$ cat config.mk
export PLATFORM = ihp-sg13g2
export DESIGN_NAME = operand_stage_flat
export DESIGN_NICKNAME = d
export VERILOG_FILES = /design/src/rtl/operand_stage_pkg.sv /design/src/rtl/operand_stage_if.sv /design/src/rtl/operand_stage_reg_file.sv /design/src/rtl/operand_stage.sv /design/src/flat_wrapper.sv
export SDC_FILE = /design/constraint.sdc
export NUM_CORES = 1
export LEC_CHECK = 0
export ABC_AREA = 1
export BUFFER_PORTS_ARGS = -buffer_cell sg13g2_buf_4
export CORE_UTILIZATION = 53
export DETAILED_ROUTE_END_ITERATION = 16
export PLACE_DENSITY = 0.78
export SLEW_MARGIN = 20
export SYNTH_ARGS = -nofsm -noshare
export SYNTH_HDL_FRONTEND = slang
export SYNTH_SLANG_ARGS = --single-unit
$ cat constraint.sdc
create_clock -name Clk -period 1 [get_ports Clk]
set_input_delay 0.15 -clock Clk [delete_from_list [all_inputs] [get_ports Clk]]
set_output_delay 0.15 -clock Clk [all_outputs]
set_load 0.005 [all_outputs]
$ cat src/rtl/operand_stage_pkg.sv
// operand_stage shared types and constants.
// Widths, opcodes, skid-buffer states, entry bundle.
package operand_stage_pkg;

  localparam int DW   = 8;
  localparam int AW   = 3;
  localparam int OPW  = 2;
  localparam int NREG = 1 << AW;

  localparam logic [OPW-1:0] OP_ADD = 2'b00;
  localparam logic [OPW-1:0] OP_SUB = 2'b01;

  typedef enum logic [1:0] {
    ST_EMPTY = 2'b00,
    ST_ONE   = 2'b01,
    ST_TWO   = 2'b10
  } state_t;

  typedef struct packed {
    logic [DW-1:0]  a;
    logic [DW-1:0]  b;
    logic [OPW-1:0] op;
    logic [AW-1:0]  rd;
  } entry_t;

endpackage

$ cat src/rtl/operand_stage_if.sv
// operand_stage bus: issue side, ALU side, write-back.
// master = upstream/testbench, slave = the stage.
interface operand_stage_if;
  import operand_stage_pkg::*;

  logic           In_valid;
  logic           In_ready;
  logic [AW-1:0]  RsA;
  logic [AW-1:0]  RsB;
  logic [DW-1:0]  Imm;
  logic           UseImm;
  logic [OPW-1:0] OpIn;
  logic [AW-1:0]  Rd;
  logic           Out_valid;
  logic           Out_ready;
  logic [DW-1:0]  InputA;
  logic [DW-1:0]  InputB;
  logic [OPW-1:0] OP;
  logic [AW-1:0]  RdOut;
  logic           WrEn;
  logic [AW-1:0]  WrAddr;
  logic [DW-1:0]  WrData;

  modport master (
    output In_valid, RsA, RsB, Imm, UseImm,
    output OpIn, Rd, Out_ready,
    output WrEn, WrAddr, WrData,
    input  In_ready, Out_valid,
    input  InputA, InputB, OP, RdOut
  );

  modport slave (
    input  In_valid, RsA, RsB, Imm, UseImm,
    input  OpIn, Rd, Out_ready,
    input  WrEn, WrAddr, WrData,
    output In_ready, Out_valid,
    output InputA, InputB, OP, RdOut
  );

endinterface

$ cat src/rtl/operand_stage_reg_file.sv
// 8x8 register file, reg[0] hardwired to zero.
// Two read ports with same-cycle write bypass.
module reg_file
  import operand_stage_pkg::*;
(
  input  logic          Clk,
  input  logic          Reset_n,
  input  logic [AW-1:0] ra,
  input  logic [AW-1:0] rb,
  output logic [DW-1:0] da,
  output logic [DW-1:0] db,
  input  logic          wr_en,
  input  logic [AW-1:0] wr_addr,
  input  logic [DW-1:0] wr_data
);

  logic [DW-1:0] regs [NREG];
  logic          wr_ok;

  assign wr_ok = wr_en && (wr_addr != '0);

  // write port; index 0 is never written
  always_ff @(posedge Clk or negedge Reset_n) begin
    if (!Reset_n) begin
      for (int i = 0; i < NREG; i++)
        regs[i] <= '0;
    end else if (wr_ok) begin
      regs[wr_addr] <= wr_data;
    end
  end

  // read ports: zero index, then bypass, then array
  always_comb begin
    da = regs[ra];
    db = regs[rb];
    if (ra == '0)
      da = '0;
    else if (wr_ok && wr_addr == ra)
      da = wr_data;
    if (rb == '0)
      db = '0;
    else if (wr_ok && wr_addr == rb)
      db = wr_data;
  end

endmodule

$ cat src/rtl/operand_stage.sv
// Operand fetch: reg file read, imm mux for B,
// two-entry skid buffer feeding the ALU.
module operand_stage
  import operand_stage_pkg::*;
(
  input  logic      Clk,
  input  logic      Reset_n,
  operand_stage_if.slave bus
);

  state_t        state;
  state_t        state_nxt;
  entry_t        head;
  entry_t        skid;
  entry_t        in_e;
  logic [DW-1:0] rf_a;
  logic [DW-1:0] rf_b;
  logic          accept;
  logic          drain;
  logic          ld_head_in;
  logic          ld_head_skid;
  logic          ld_skid;

  reg_file u_rf (
    .Clk     (Clk),
    .Reset_n (Reset_n),
    .ra      (bus.RsA),
    .rb      (bus.RsB),
    .da      (rf_a),
    .db      (rf_b),
    .wr_en   (bus.WrEn),
    .wr_addr (bus.WrAddr),
    .wr_data (bus.WrData)
  );

  assign in_e.a  = rf_a;
  assign in_e.b  = bus.UseImm ? bus.Imm : rf_b;
  assign in_e.op = bus.OpIn;
  assign in_e.rd = bus.Rd;

  // handshake flags decoded straight from state
  assign bus.In_ready  = (state != ST_TWO);
  assign bus.Out_valid = (state != ST_EMPTY);

  assign accept = bus.In_valid & bus.In_ready;
  assign drain  = bus.Out_valid & bus.Out_ready;

  // state register
  always_ff @(posedge Clk or negedge Reset_n) begin
    if (!Reset_n) state <= ST_EMPTY;
    else          state <= state_nxt;
  end

  // next state and buffer load controls
  always_comb begin
    state_nxt    = state;
    ld_head_in   = 1'b0;
    ld_head_skid = 1'b0;
    ld_skid      = 1'b0;
    unique case (state)
      ST_EMPTY: begin
        if (accept) begin
          state_nxt  = ST_ONE;
          ld_head_in = 1'b1;
        end
      end
      ST_ONE: begin
        unique case (1'b1)
          accept && drain: begin
            ld_head_in = 1'b1;
          end
          accept && !drain: begin
            state_nxt = ST_TWO;
            ld_skid   = 1'b1;
          end
          !accept && drain: begin
            state_nxt = ST_EMPTY;
          end
          default: ;
        endcase
      end
      ST_TWO: begin
        if (drain) begin
          state_nxt    = ST_ONE;
          ld_head_skid = 1'b1;
        end
      end
      default: state_nxt = ST_EMPTY;
    endcase
  end

  // head and skid storage
  always_ff @(posedge Clk or negedge Reset_n) begin
    if (!Reset_n) begin
      head <= '0;
      skid <= '0;
    end else begin
      if (ld_head_in)        head <= in_e;
      else if (ld_head_skid) head <= skid;
      if (ld_skid)           skid <= in_e;
    end
  end

  assign bus.InputA = head.a;
  assign bus.InputB = head.b;
  assign bus.OP     = head.op;
  assign bus.RdOut  = head.rd;

endmodule
$ cat src/flat_wrapper.sv
// flat-port wrapper written by rule: the top's interface ports become plain ports
module operand_stage_flat import operand_stage_pkg::*;
  (Clk, Reset_n, bus_In_valid, bus_RsA, bus_RsB, bus_Imm, bus_UseImm, bus_OpIn, bus_Rd, bus_Out_ready, bus_WrEn, bus_WrAddr, bus_WrData, bus_In_ready, bus_Out_valid, bus_InputA, bus_InputB, bus_OP, bus_RdOut);
  operand_stage_if bus_i ();
  input  logic Clk;
  input  logic Reset_n;
  input wire logic [$bits(bus_i.In_valid)-1:0] bus_In_valid;
  input wire logic [$bits(bus_i.RsA)-1:0] bus_RsA;
  input wire logic [$bits(bus_i.RsB)-1:0] bus_RsB;
  input wire logic [$bits(bus_i.Imm)-1:0] bus_Imm;
  input wire logic [$bits(bus_i.UseImm)-1:0] bus_UseImm;
  input wire logic [$bits(bus_i.OpIn)-1:0] bus_OpIn;
  input wire logic [$bits(bus_i.Rd)-1:0] bus_Rd;
  input wire logic [$bits(bus_i.Out_ready)-1:0] bus_Out_ready;
  input wire logic [$bits(bus_i.WrEn)-1:0] bus_WrEn;
  input wire logic [$bits(bus_i.WrAddr)-1:0] bus_WrAddr;
  input wire logic [$bits(bus_i.WrData)-1:0] bus_WrData;
  output wire logic [$bits(bus_i.In_ready)-1:0] bus_In_ready;
  output wire logic [$bits(bus_i.Out_valid)-1:0] bus_Out_valid;
  output wire logic [$bits(bus_i.InputA)-1:0] bus_InputA;
  output wire logic [$bits(bus_i.InputB)-1:0] bus_InputB;
  output wire logic [$bits(bus_i.OP)-1:0] bus_OP;
  output wire logic [$bits(bus_i.RdOut)-1:0] bus_RdOut;
  assign bus_i.In_valid = bus_In_valid;
  assign bus_i.RsA = bus_RsA;
  assign bus_i.RsB = bus_RsB;
  assign bus_i.Imm = bus_Imm;
  assign bus_i.UseImm = bus_UseImm;
  assign bus_i.OpIn = bus_OpIn;
  assign bus_i.Rd = bus_Rd;
  assign bus_i.Out_ready = bus_Out_ready;
  assign bus_i.WrEn = bus_WrEn;
  assign bus_i.WrAddr = bus_WrAddr;
  assign bus_i.WrData = bus_WrData;
  assign bus_In_ready = bus_i.In_ready;
  assign bus_Out_valid = bus_i.Out_valid;
  assign bus_InputA = bus_i.InputA;
  assign bus_InputB = bus_i.InputB;
  assign bus_OP = bus_i.OP;
  assign bus_RdOut = bus_i.RdOut;
  operand_stage u_core (.Clk(Clk), .Reset_n(Reset_n), .bus(bus_i));
endmodule
[After elaboration in Yosys (flattened, before gate mapping)]
Cells that the tools add are included.
Storage, ports and cells
  register bits: 108
  word-level logic and storage cells: 77
  output and inout bits: 23
  input port bits: 36
Operators by class
  multiplexer cells: 27
  $lt $le $gt $ge: 4
  reductions and logical operators: 16
  bitwise gates (word level): 5
  equality and inequality tests: 8
Operator list (count)
  $mux 8: 10
  $bwmux 64: 1
  $bmux 8 s3: 2
  $mux 21: 2
  $demux 8 s3: 1
  $ge 4x4->1 const B: 3
  $not 3->4: 3
  $logic_and 1x1->1: 7
  $eq 3x3->1: 2
  $logic_not 3->1: 2
  $mux 1: 6
  $pmux 2 s3: 1
  $lt 4x1->1 const B: 1
  $mux 2: 2
  $ne 2x1->1 const B: 2
  $pmux 2 s2: 1
  $reduce_bool 2->1: 2
  $ne 3x1->1 const B: 1
  $reduce_and 3->1: 1
  $reduce_bool 3->1: 1
  $and 1x1->1: 2
  $eq 2x1->1 const B: 1
  $eq 2x2->1 const B: 1
  $logic_not 1->1: 2
  3 further kinds: 3

[Longest topological paths before layout]
Gate-level depths: netlist (run 1).
  depth after elaboration: 8
  mapped depth: 12
  mapped depth without buffers: 11

[By module]
From an unflattened synthesis (run 1), not the netlist that was laid out.
Unflattened totals
  cell total of the unflattened synthesis: 834
  area total of the unflattened synthesis: 10846.4 µm²
By module, submodules not included
  reg_file: seq. area each 2743.4 µm², cells each 557, instances 1, area each 6882.0 µm²
  operand_stage: seq. area each 2155.5 µm², cells each 277, instances 1, area each 3964.4 µm²

[Least setup slack after synthesis (run 1)]
OpenSTA, ideal clock, no wires.
  path kind: input port to flip-flop
  start point: input port bus_RsA[2]
  end point: register u_core.skid[16] (netlist name)
  arrival time: 0.864 ns
  path slack: 0.006 ns
  buffers on the path: 3
  library setup time: 0.130 ns
  cell stages on the path: 8
  path through: buf_2 -> buf_2 -> buf_2 -> o21ai_1 -> a22oi_1 -> o21ai_1 -> nand3_1 -> o21ai_1
Between the ends
  word-level cells in the longest chain between the ends: 6
  elaborated cells on any way between the ends: 9
  classes of those cells: eq/ne: 1; mux: 5; bitwise: 1; reduce/logical: 2
Ends and longest elaborated chain
  start: declaration: RTL line flat_wrapper.sv:8  | input wire logic [$bits(bus_i.RsA)-1:0] bus_RsA;
  $not 3->4 (not written as such): RTL line operand_stage_reg_file.sv:34  | da = regs[ra];
  $bmux 8 s3: RTL line operand_stage_reg_file.sv:34
  $mux 8 (not written as such) (2 in series): RTL line operand_stage_reg_file.sv:34
  $mux 8: RTL line operand_stage_reg_file.sv:38  | else if (wr_ok && wr_addr == ra)
  $mux 8 *: RTL line operand_stage_reg_file.sv:36  | if (ra == '0)
  end signal: assignment: RTL line operand_stage.sv:100  | if (ld_skid) skid <= in_e;
  end: declaration: RTL line operand_stage.sv:14  | entry_t skid;
Mark *: on every way between the ends. The rest lies on a longest branch, timed or not. The select of a mux whose other input is x is not followed.
A chain may end at the register's enable or synchronous reset.

[Worst setup path in the final report (run 1)]
  start point: register u_core.u_rf.regs[20] (netlist name)
  end point: register u_core.head, in the netlist u_core.bus.InputB[4]
Between the ends
  word-level cells in the longest chain between the ends: 7
Ends and longest elaborated chain
  start: declaration: RTL line operand_stage_reg_file.sv:17  | logic [DW-1:0] regs [NREG];
  start signal: indexed assignment: RTL line operand_stage_reg_file.sv:28  | regs[wr_addr] <= wr_data;
  $bmux 8 s3: RTL line operand_stage_reg_file.sv:35  | db = regs[rb];
  $mux 8 (not written as such) (2 in series): RTL line operand_stage_reg_file.sv:35
  $mux 8: RTL line operand_stage_reg_file.sv:42  | else if (wr_ok && wr_addr == rb)
  $mux 8: RTL line operand_stage_reg_file.sv:40  | if (rb == '0)
  $mux 8: RTL line operand_stage.sv:37  | assign in_e.b = bus.UseImm ? bus.Imm : rf_b;
  $mux 21: RTL line operand_stage.sv:98  | if (ld_head_in) head <= in_e;
  end signal: assignment: RTL line operand_stage.sv:98
  end signal: assignment: RTL line operand_stage.sv:99  | else if (ld_head_skid) head <= skid;
  end: declaration: RTL line operand_stage.sv:13  | entry_t head;
No other way between the ends. The select of a mux whose other input is x is not followed.

==> results of run 1 <==
## sequential cells by signal (all words and copies together) (netlist names)
register / cells
u_core.bus.RdOut: 3
u_core.state: 2
u_core.bus.OP: 2
u_core.u_rf.regs: 56
u_core.skid: 21
u_core.bus.InputA: 8
u_core.bus.InputB: 8
## how the worst max path moves through the flow
stage | slack [ns] | cells after the start | endpoint
4_1_cts | 0.008 | 6 | u_core.skid[15]$_DFFE_PN0P_
6_report | 0.05 | 10 | u_core.bus.InputB[4]$_DFFE_PN0P_
3_5_place_dp | -0.27 | 9 | u_core.skid[7]$_DFFE_PN0P_
5_1_grt | -0.07 | 7 | u_core.bus.InputA[3]$_DFFE_PN0P_
3_3_place_gp | -0.18 | 12 | u_core.bus.InputB[1]$_DFFE_PN0P_
2_1_floorplan | 0.006 | 8 | u_core.skid[16]$_DFFE_PN0P_
## worst max-delay path, cell delays in order (launching register included)
cell and delay, ns:
dfrbpq_1 0.21, inv_1 0.06, nand2_1 0.05, nand3_1 0.11, o21ai_1 0.07, nand2_1 0.08
nand2_1 0.04, o21ai_1 0.07, nand2_2 0.05, nand2_1 0.07, nand2_2 0.03
## placed cells by master, fill, tap and decap left out, types with 23 or more instances in the layout
cell type,count
dfrbpq_1,92
a21oi_1,52
o21ai_1,112
buf_1,65
nand3_1,38
buf_2,41
nand2_2,23
nor2_1,46
inv_1,77
buf_4,67
nand2_1,203
## cell usage after synthesis
| cell type | instances |
|---|---|
| nand2_1 | 214 |
| a21oi_1 | 54 |
| dfrbpq_1 | 100 |
| inv_2 | 1 |
| inv_4 | 1 |
| nand2_2 | 12 |
| a21o_1 | 2 |
| nor3_2 | 3 |
| buf_1 | 20 |
| xnor2_1 | 5 |
| nand2b_1 | 9 |
| nor2_1 | 49 |
| nor3_1 | 4 |
| nor2_2 | 2 |
| buf_8 | 6 |
| o21ai_1 | 112 |
| buf_16 | 1 |
| inv_1 | 73 |
| buf_4 | 3 |
| nand3_1 | 38 |
| xor2_1 | 3 |
| nor2b_1 | 11 |
| a22oi_1 | 17 |
| buf_2 | 17 |
## power by group
group | internal [mW] | switching (mW)
sequential | 6.67 | 0.384
clock | 2.43 | 1.25
combinational | 1.03 | 1.19
total | 10.1 | 2.83
## area by class of cell
class / instances / area [µm²] / area share
clock buffer: 17 / 749 / 0.0580
clock inverter: 12 / 65.3 / 0.00505
inverter: 75 / 434 / 0.0335
multi-input combinational: 535 / 4570 / 0.354
sequential: 100 / 4910 / 0.380
timing repair buffer: 189 / 2190 / 0.170
## through the flow
step | TNS [ns] | worst slack (ns) | hold slack [ns] | power [mW]
2_1_floorplan | 0 | 0.00617 | 0.232 | 8.13
3_3_place_gp | -4.48 | -0.183 | 0.279 | 9.09
3_5_place_dp | -6.79 | -0.267 | 0.284 | 9.18
4_1_cts | 0 | 0.00764 | 0.0130 | 12.9
5_1_grt | -0.144 | -0.0674 | 0.00751 | 13.4
6_report | 0 | 0.0467 | 0.0309 | 13.0
## repair_timing
item                       in CTS  in global routing
setup endpoints to repair       7                 31
gates resized for setup         3                 38
setup buffers                   1                  5
hold endpoints to repair        0                  0
pin swaps                       1                 15
## cell families after synthesis
logic type | Yosys count
simple gates | 342
flops | 100
buf+inv | 122
xor+xnor | 8
compound gates | 185
## routing by layer
metal   global-route usage  up-vias
Metal1                   -     2845
Metal2               0.271     2643
Metal3               0.167      243
Metal4             0.00430        4
Metal5                   0        -
==> summary.txt, run 1 <==
Finished Layout Cells: 928
RR Startpoint: u_core.u_rf.regs[20]$_DFFE_PN0P_
crit path kind: flop to flop
# diodes: 0
via/cell ratio: 6.18
# rows: 36
vias in the first global route: 5619
P_leak: 479 nW
post-DP HPWL: 18.7 mm
post-route clock skew: 0.00914 ns
Synth Warn #: 1
DRC Markers: 0
Worst-Skew Late Latency: 0.30 ns
highest routed layer: Metal5
crit path launch type: flop
first-pass GRT wire length: 37.3 mm
initial DRC count: 475
# port buffers: 58
CTS buffer count: 17
Die Footprint: 30500 µm²
worst-margin pin slew: 0.251 ns
post-synthesis compound-gate area fraction: 0.166
Finished Cell Area: 12900 µm²
Yosys top cell by area: dfrbpq_1
fmax: 1050 MHz
Avg Inst Size Synth: 13.7 µm²
Clock Pin Slew Worst Setup and Hold Paths: 0.03 ns
fin crit period: 0.953 ns
Syn Inst Count: 757
sequential area share after synthesis: 0.473
flops & latches, synth: 100
Metal3 WL: 10.5 mm
Fillers: 898
Yosys cell types: 24
H-tree Lvls: 4
area grow syn2layout: 24.9%
post-synthesis mux area share: 0
TritonCTS clock tree: done
initial antenna violation count: 0
Post-Syn Area: 10300 µm²
Worst Reg2Reg Path Length in Cells: 10
CP startpoint: u_core.u_rf.regs[20]$_DFFE_PN0P_
Worst EP required: 1.18 ns
Starting Density: 0.546
Hold-fix buffers, CTS: 0
DR WL/cell: 25.9 µm
Slew HR: 0.900
I/O Pins: 59
failing checks: max-fanout violations
status: finished with violations
Tapcells: 0
final core utilization: 0.683
hold path cells: 3
clock sinks: 100
largest net degree at the start of global routing: 17
arrival time worst endpoint: 1.13 ns
die width: 175 µm
Core Area: 18900 µm²
DRT Pass-1 Iters: 5
Hold Startpoint: bus_WrData[1]
largest family of logic cells by synthesized area: simple AND/OR/NAND/NOR gates
simple-gate portion of the synthesized area: 0.258
Metal4 Routed Length: 1.58 mm
clock root buffer: buf_8
cell count after placement: 893
worst r2r dst: u_core.bus.InputB[4]$_DFFE_PN0P_
post-synthesis xor/xnor area fraction: 0.0112
final setup violation count: 0
post-synth top area share: 0.473
register-to-register setup slack: 0.05 ns
peak fanout along the critical path: 2
Post-DP Area: 11900 µm²
Final Wtd Congestion: 0.524
largest cells by area after synthesis: dfrbpq_1 (47%), nand2_1 (15%), o21ai_1 (9.8%)
maximum buffer depth of the clock tree: 2
peak supply drop: 0.0345 V
post-route ant nets: 0
crit share post-route: 0.953
HP Class: primary input to flop
final hold vios: 0
wl on Metal2: 11.9 mm
RSZ-0062 raised after global routing: true
Power Density: 1000 nW/µm²
Post-Syn Nets: 793
DRT Wirelength: 24.1 mm
Hold Path End: u_core.u_rf.regs[33]$_DFFE_PN0P_
Worst setup EP type: flop
share of layout cells above drive strength 1: 0.209
Vias: 5735
Overall Global Routing Usage: 0.107
max-slew violation count: 0
Die H: 175 µm
pins over their fanout limit: 1
Final nets: 954
Max Cap Viol: 0
gr ovfl total: 0
(Power assumes the default switching activity.)
==> run 2: changes to the inputs <==
ABC_AREA = unset   (was 1)
PLACE_DENSITY = 0.84   (was 0.78)
==> run 2 against run 1 <==
  * The run ends with max-fanout violations, negative setup slack unresolved
  * Sequential power is 4.5% higher
  * Via count is 16% lower
  * Cell count is 23% lower
  * Non-clock buffer count is 10 higher
  * Routed wire length is 11% lower
  * Area after synthesis is 2.2% lower
  * Die area is 1.8% lower
  * Total power is 5.2% lower
  * Hold slack hardly changed
  * Global-route usage is 1.4 points lower
==> summary.txt, run 2 <==
die width: 173 µm (was 175 µm)
Largest register FFs: 56 (unchanged)
DRT Pass-1 Iters: 5 (unchanged)
Worst EP required: 1.21 ns (was 1.18 ns)
initial antenna violation count: 0 (unchanged)
arrival time worst endpoint: 1.22 ns (was 1.13 ns)
crit path launch type: flop (unchanged)
post-layout power: 12.3 mW (was 13.0 mW)
Power Density: 975 nW/µm² (was 1000 nW/µm²)
pre-CTS setup slack: -0.180 ns (was -0.267 ns)
crit share post-route: 1.01 (was 0.953)
Metal4 Routed Length: 1.00 mm (was 1.58 mm)
Fillers: 842 (was 898)
final hold vios: 0 (unchanged)
max-slew violation count: 0 (unchanged)
Crit-path slowest cell: a221oi_1 (was dfrbpq_1)
Core Area: 18700 µm² (was 18900 µm²)
post-route ant nets: 0 (unchanged)
Synth Warn #: 1 (unchanged)
Worst setup EP type: flop (unchanged)
H-tree Lvls: 4 (unchanged)
largest net degree at the start of global routing: 17 (unchanged)
most common cell in the netlist: mux2_1 (was nand2_1)
final setup violation count: 3 (was 0)
P_leak: 491 nW (was 479 nW)
failing checks: max-fanout violations, negative setup slack (was max-fanout violations)
final setup TNS: -0.0298 ns (was 0 ns)
I/O Pins: 59 (unchanged)
Final Wtd Congestion: 0.495 (was 0.524)
post-synthesis compound-gate area fraction: 0.127 (was 0.166)
RR Startpoint: u_core.u_rf.regs[27]$_DFFE_PN0P_ (was u_core.u_rf.regs[20]$_DFFE_PN0P_)
Post-DP Area: 11600 µm² (was 11900 µm²)
Tapcells: 0 (unchanged)
HP Class: primary input to flop (unchanged)
sequential area share after synthesis: 0.484 (was 0.473)
Sequential Area: 4930 µm² (was 4910 µm²)
TritonCTS clock tree: done (unchanged)
gr ovfl total: 0 (unchanged)
vias in the first global route: 4788 (was 5619)
share of layout cells above drive strength 1: 0.228 (was 0.209)
cell mode on critical path: a221oi_1 (was nand2_1)
Die H: 173 µm (was 175 µm)
via/cell ratio: 6.72 (was 6.18)
DRT Wirelength: 21.4 mm (was 24.1 mm)
Clock Pin Slew Worst Setup and Hold Paths: 0.04 ns (was 0.03 ns)
register with the most flip-flops: u_core.u_rf.regs (unchanged)
largest cells by area after synthesis: dfrbpq_1 (48%), mux2_1 (19%), o21ai_1 (5.1%) (was dfrbpq_1 (47%), nand2_1 (15%), o21ai_1 (9.8%))
post-route clock skew: 0.00663 ns (was 0.00914 ns)
fmax: 986 MHz (was 1050 MHz)
top flop regs: u_core.u_rf.regs x56, u_core.skid x21 (unchanged)
area grow syn2layout: 24.6% (was 24.9%)
Max Cap Viol: 0 (unchanged)
# port buffers: 58 (unchanged)
Die Footprint: 30000 µm² (was 30500 µm²)
peak supply drop: 0.0143 V (was 0.0345 V)
# diodes: 0 (unchanged)
area of the multi-input gates: 4760 µm² (was 4570 µm²)
flops & latches, synth: 100 (unchanged)
DR WL/cell: 29.8 µm (was 25.9 µm)
wl on Metal2: 10.9 mm (was 11.9 mm)
Finished Cell Area: 12600 µm² (was 12900 µm²)
peak fanout along the critical path: 3 (was 2)
post-synthesis mux area share: 0.205 (was 0)
crit path kind: flop to flop (unchanged)
CP startpoint: u_core.u_rf.regs[27]$_DFFE_PN0P_ (was u_core.u_rf.regs[20]$_DFFE_PN0P_)
Primary FF master, synth: dfrbpq_1 (unchanged)
status: finished with violations (unchanged)
Avg Inst Size Synth: 18.8 µm² (was 13.7 µm²)
hold path cells: 3 (unchanged)
DRC Markers: 0 (unchanged)
Setup WS post-layout: -0.0139 ns (was 0.0467 ns)
Worst-Skew Late Latency: 0.35 ns (was 0.30 ns)
clock root buffer: buf_4 (was buf_8)
Starting Density: 0.540 (was 0.546)
Slew HR: 0.910 (was 0.900)
largest family of logic cells by synthesized area: multiplexers (was simple AND/OR/NAND/NOR gates)
maximum buffer depth of the clock tree: 2 (unchanged)
Yosys top cell by area: dfrbpq_1 (unchanged)
Syn Inst Count: 538 (was 757)
post-DP HPWL: 16.3 mm (was 18.7 mm)
worst-margin pin slew: 0.225 ns (was 0.251 ns)
Yosys cell types: 29 (was 24)
Vias: 4823 (was 5735)
post-synth top area share: 0.484 (was 0.473)
CTS buffer count: 17 (unchanged)
Final nets: 744 (was 954)
first-pass GRT wire length: 32.4 mm (was 37.3 mm)
Metal3 WL: 9.44 mm (was 10.5 mm)
post-synthesis xor/xnor area fraction: 0.00861 (was 0.0112)
Post-Syn Area: 10100 µm² (was 10300 µm²)
most common library cells after synthesis: mux2_1 (104), dfrbpq_1 (100), o21ai_1 (57) (was nand2_1 (214), o21ai_1 (112), dfrbpq_1 (100))
Critical Path Max Stage Delay: 0.23 ns (was 0.21 ns)
fin crit period: 1.01 ns (was 0.953 ns)
clock sinks: 100 (unchanged)
most frequent cells in the layout: mux2_1 (103), dfrbpq_1 (82), buf_1 (73) (was nand2_1 (203), o21ai_1 (112), dfrbpq_1 (92))
CP Cell Sequence: mux2_1 > a221oi_1 > a221oi_1 > a221oi_1 > a221oi_1 (was inv_1 > nand2_1 > nand3_1 > o21ai_1 > nand2_1 > nand2_1 > o21ai_1 > nand2_2 > nand2_1 > nand2_2)
Overall Global Routing Usage: 0.0940 (was 0.107)
Worst Reg2Reg Path Length in Cells: 5 (was 10)
pins over their fanout limit: 1 (unchanged)
simple-gate portion of the synthesized area: 0.127 (was 0.258)
commonest non-fill, non-tap cell in the layout: mux2_1 (was nand2_1)
RSZ-0062 raised after global routing: true (unchanged)
Hold Startpoint: bus_Imm[7] (was bus_WrData[1])
minimum hold slack: 0.0308 ns (was 0.0309 ns)
# rows: 36 (unchanged)
initial DRC count: 269 (was 475)
Post-Syn Nets: 574 (was 793)
[run 2: stage by stage]
step | utilization | std cells
floorplan | - | 538
global placement | 0.621 | 659
detailed placement | 0.621 | 659
CTS | 0.656 | 700
global route | 0.672 | 718
finish | 0.672 | 718
[run 2: what timing repair did]
item	in CTS	in global routing
cloned	0	0
gates resized for setup	5	40
hold endpoints to repair	13	16
pin swaps	4	27
endpoints found under the setup margin	15	35
setup buffers	2	14
hold buffers	10	4
[run 2: worst paths after layout]
| kind | endpoint | slack (ns) |
|---|---|---|
| min | u_core.bus.InputB[7]$_DFFE_PN0P_ | 0.03 |
| min in group asynchronous | u_core.skid[18]$_DFFE_PN0P_ | 0.10 |
| max reg2reg | u_core.bus.InputB[3]$_DFFE_PN0P_ | -0.01 |
| min reg2reg | u_core.skid[17]$_DFFE_PN0P_ | 0.29 |
| max in group asynchronous | u_core.skid[20]$_DFFE_PN0P_ | 0.61 |
| max | u_core.bus.InputB[3]$_DFFE_PN0P_ | -0.01 |
[run 2: final cells by class]
class,count,share of cell area
Timing Repair Buffer,199,0.190
Clock inverter,12,0.00518
Clock buffer,17,0.0311
Inverter,9,0.00403
Sequential cell,100,0.391
Multi-Input combinational cell,381,0.378
[run 2: cells by family (layout without fill, tap and decap cells)]
logic type,after synthesis,after routing
and+or+nand+nor,144,144
AOI/OAI and AO/OA,122,122
muxes,109,109
DFF,100,100
buffers and inverters,57,237
xor gates and xnor gates,6,6
[run 2: where the power goes]
part	internal [mW]	switching [mW]
Sequential	6.88	0.502
Clock	1.25	1.01
Combinational	1.59	1.06
[run 2: layer usage]
layer   GRT usage  share of wire
Metal3      0.148           0.44
Metal2      0.237           0.51
Metal5          0         0.0025
Metal4    0.00135          0.047
[run 2: critical path, delay by kind of cell, from the launching register on]
| kind | cells | cell delay (ns) |
|---|---|---|
| DFF | 1 | 0.20 |
| muxes | 1 | 0.12 |
| AOI/OAI and AO/OA | 4 | 0.56 |
==> run 3: changes to the inputs <==
CORE_MARGIN = 20   (was unset)
PLACE_DENSITY = 0.83   (was 0.84)
SETUP_SLACK_MARGIN = 0.5   (was unset)
==> run 3 against run 2 <==
  * The flow still finishes with violations (max-fanout violations, negative setup slack)
  * Sequential power is 2% higher
  * Combinational power is 36% higher
  * Sequential share of layout area is 3.9 points lower
  * First-iteration DRC count is 29% higher
  * Fmax is 9.5% lower
  * Routed wire length is 21% higher
  * Highest routed layer is now Metal4
==> summary.txt, run 3 (synthesis gave the netlist of run 2 again) <==
status: finished with violations (unchanged)
failing checks: max-fanout violations, negative setup slack (unchanged)
Sequential Area: 4980 µm² (was 4930 µm²)
Clock Pin Slew Worst Setup and Hold Paths: 0.04 ns (about the same)
max-slew violation count: 0 (unchanged)
Worst EP required: 1.20 ns (was 1.21 ns)
Tapcells: 0 (unchanged)
CTS buffer count: 17 (unchanged)
area of the multi-input gates: 4930 µm² (was 4760 µm²)
arrival time worst endpoint: 1.32 ns (was 1.22 ns)
# port buffers: 58 (unchanged)
largest net degree at the start of global routing: 17 (unchanged)
die width: 178 µm (was 173 µm)
Worst Reg2Reg Path Length in Cells: 6 (was 5)
crit path kind: flop to flop (unchanged)
clock sinks: 100 (unchanged)
Post-DP Area: 11800 µm² (was 11600 µm²)
DRT Wirelength: 26.0 mm (was 21.4 mm)
Worst-Skew Late Latency: 0.35 ns (about the same)
fin crit period: 1.12 ns (was 1.01 ns)
# rows: 35 (was 36)
DRT Pass-1 Iters: 4 (was 5)
Critical Path Max Stage Delay: 0.22 ns (was 0.23 ns)
Max Cap Viol: 0 (unchanged)
DR WL/cell: 33.9 µm (was 29.8 µm)
Slew HR: 0.887 (was 0.910)
share of layout cells above drive strength 1: 0.337 (was 0.228)
first-pass GRT wire length: 36.4 mm (was 32.4 mm)
worst r2r dst: u_core.bus.InputB[0]$_DFFE_PN0P_ (was u_core.bus.InputB[3]$_DFFE_PN0P_)
Largest register FFs: 56 (unchanged)
post-route clock skew: 0.0142 ns (was 0.00663 ns)
Final Wtd Congestion: 0.497 (was 0.495)
Final nets: 794 (was 744)
gr ovfl total: 0 (unchanged)
post-route ant nets: 0 (unchanged)
most frequent cells in the layout: mux2_1 (103), buf_1 (90), buf_8 (78) (was mux2_1 (103), dfrbpq_1 (82), buf_1 (73))
Power Density: 951 nW/µm² (was 975 nW/µm²)
pins over their fanout limit: 1 (unchanged)
register-to-register setup slack: -0.12 ns (was -0.01 ns)
CP Buf/Inv Count: 1 (was 0)
# diodes: 0 (unchanged)
Setup WS post-layout: -0.121 ns (was -0.0139 ns)
peak supply drop: 0.0159 V (was 0.0143 V)
minimum hold slack: 0.00317 ns (was 0.0308 ns)
TritonCTS clock tree: done (unchanged)
post-layout power: 13.4 mW (was 12.3 mW)
hold path cells: 3 (unchanged)
fmax: 892 MHz (was 986 MHz)
area grow syn2layout: 39.7% (was 24.6%)
final setup violation count: 32 (was 3)
Overall Global Routing Usage: 0.102 (was 0.0940)
crit share post-route: 1.12 (was 1.01)
I/O Pins: 59 (unchanged)
Core Area: 18200 µm² (was 18700 µm²)
HP Class: primary input to flop (unchanged)
RR Startpoint: u_core.state[1]$_DFFE_PN0P_ (was u_core.u_rf.regs[27]$_DFFE_PN0P_)
Vias: 5314 (was 4823)
Die Footprint: 31700 µm² (was 30000 µm²)
Worst setup EP type: flop (unchanged)
Hold Path End: u_core.bus.InputB[5]$_DFFE_PN0P_ (was u_core.bus.InputB[7]$_DFFE_PN0P_)
Starting Density: 0.555 (was 0.540)
P_leak: 413 nW (was 491 nW)
DRC Markers: 0 (unchanged)
crit path launch type: flop (unchanged)
vias in the first global route: 5132 (was 4788)
CP top delay family: simple AND/OR/NAND/NOR gates (was compound AO/OA/AOI/OAI gates)
maximum buffer depth of the clock tree: 2 (unchanged)
CP Cell Sequence: nand3b_1 > buf_8 > nor2b_2 > o21ai_1 > nand3_1 > o21ai_1 (was mux2_1 > a221oi_1 > a221oi_1 > a221oi_1 > a221oi_1)
Crit-path slowest cell: dfrbpq_2 (was a221oi_1)
Hold Startpoint: bus_Imm[5] (was bus_Imm[7])
peak fanout along the critical path: 6 (was 3)
H-tree Lvls: 4 (unchanged)
worst-margin pin slew: 0.283 ns (was 0.225 ns)
final hold vios: 0 (unchanged)
top flop regs: u_core.u_rf.regs x56, u_core.skid x21 (unchanged)
initial antenna violation count: 0 (unchanged)
Fillers: 648 (was 842)
Finished Cell Area: 14100 µm² (was 12600 µm²)
cell mode on critical path: o21ai_1 (was a221oi_1)
RSZ-0062 raised after global routing: true (unchanged)
post-DP HPWL: 16.7 mm (was 16.3 mm)
commonest non-fill, non-tap cell in the layout: mux2_1 (unchanged)
clock root buffer: buf_4 (unchanged)
register with the most flip-flops: u_core.u_rf.regs (unchanged)
via/cell ratio: 6.92 (was 6.72)
Die H: 178 µm (was 173 µm)
initial DRC count: 348 (was 269)
run 3: cell count changes in the layout (fill, tap and decap cells not counted), sizes merged:
cell | previous run | this run
buf | 202 | 250
dlygate4sd3 | 14 | 16
run 3: cell type report:
cell class,instances,area share
Clock buffer,17,0.0277
Clock inverter,12,0.00462
Inverter,9,0.00436
Multi-Input combinational cell,381,0.349
Sequential cell,100,0.352
Timing Repair Buffer,249,0.263
run 3: metrics by stage:
step / setup TNS, ns / instances / worst slack, ns / utilization
2_1_floorplan: -0.359 / 538 / -0.0546 / -
3_3_place_gp: -4.04 / 668 / -0.182 / 0.650
3_5_place_dp: -4.97 / 668 / -0.266 / 0.650
4_1_cts: -0.122 / 744 / -0.0519 / 0.746
5_1_grt: -4.01 / 768 / -0.205 / 0.776
6_report: -1.23 / 768 / -0.121 / 0.776
run 3: worst register-to-register path, stage delays in order, from the launching register on:
cell	delay, ns
dfrbpq_2	0.22
nand3b_1	0.14
buf_8	0.13
nor2b_2	0.09
o21ai_1	0.14
nand3_1	0.13
o21ai_1	0.12
run 3: worst max path at each step:
| stage | startpoint | to | slack (ns) | cells after the start |
|---|---|---|---|---|
| after global placement | bus_RsB[0] | u_core.bus.InputB[6]$_DFFE_PN0P_ | -0.18 | 7 |
| after floorplan | bus_WrAddr[2] | u_core.bus.InputA[6]$_DFFE_PN0P_ | -0.05 | 7 |
| after CTS | u_core.u_rf.regs[18]$_DFFE_PN0P_ | u_core.bus.InputB[2]$_DFFE_PN0P_ | -0.05 | 5 |
| after detailed placement | bus_RsB[0] | u_core.bus.InputB[2]$_DFFE_PN0P_ | -0.27 | 7 |
| after global routing | u_core.state[1]$_DFFE_PN0P_ | u_core.bus.InputB[0]$_DFFE_PN0P_ | -0.21 | 6 |
| final | u_core.state[1]$_DFFE_PN0P_ | u_core.bus.InputB[0]$_DFFE_PN0P_ | -0.12 | 6 |
run 3: repair_timing:
action,CTS,global route
setup buffers,42,13
gates resized for setup,146,43
hold buffers,5,11
endpoints found under the hold margin,13,19
endpoints found under the setup margin,123,115
pin swaps,42,28
run 3: power by group:
part | internal, mW | switching (mW) | total [mW]
registers | 6.95 | 0.575 | 7.52
logic | 2.24 | 1.36 | 3.60
clock network | 1.25 | 1.07 | 2.32
run 3: per-layer routing:
metal	track usage	up-vias	wire (µm)
Metal1	-	2477	-
Metal2	0.267	2572	13600
Metal3	0.155	265	10800
Metal4	0.00101	0	1600
Metal5	0	-	0
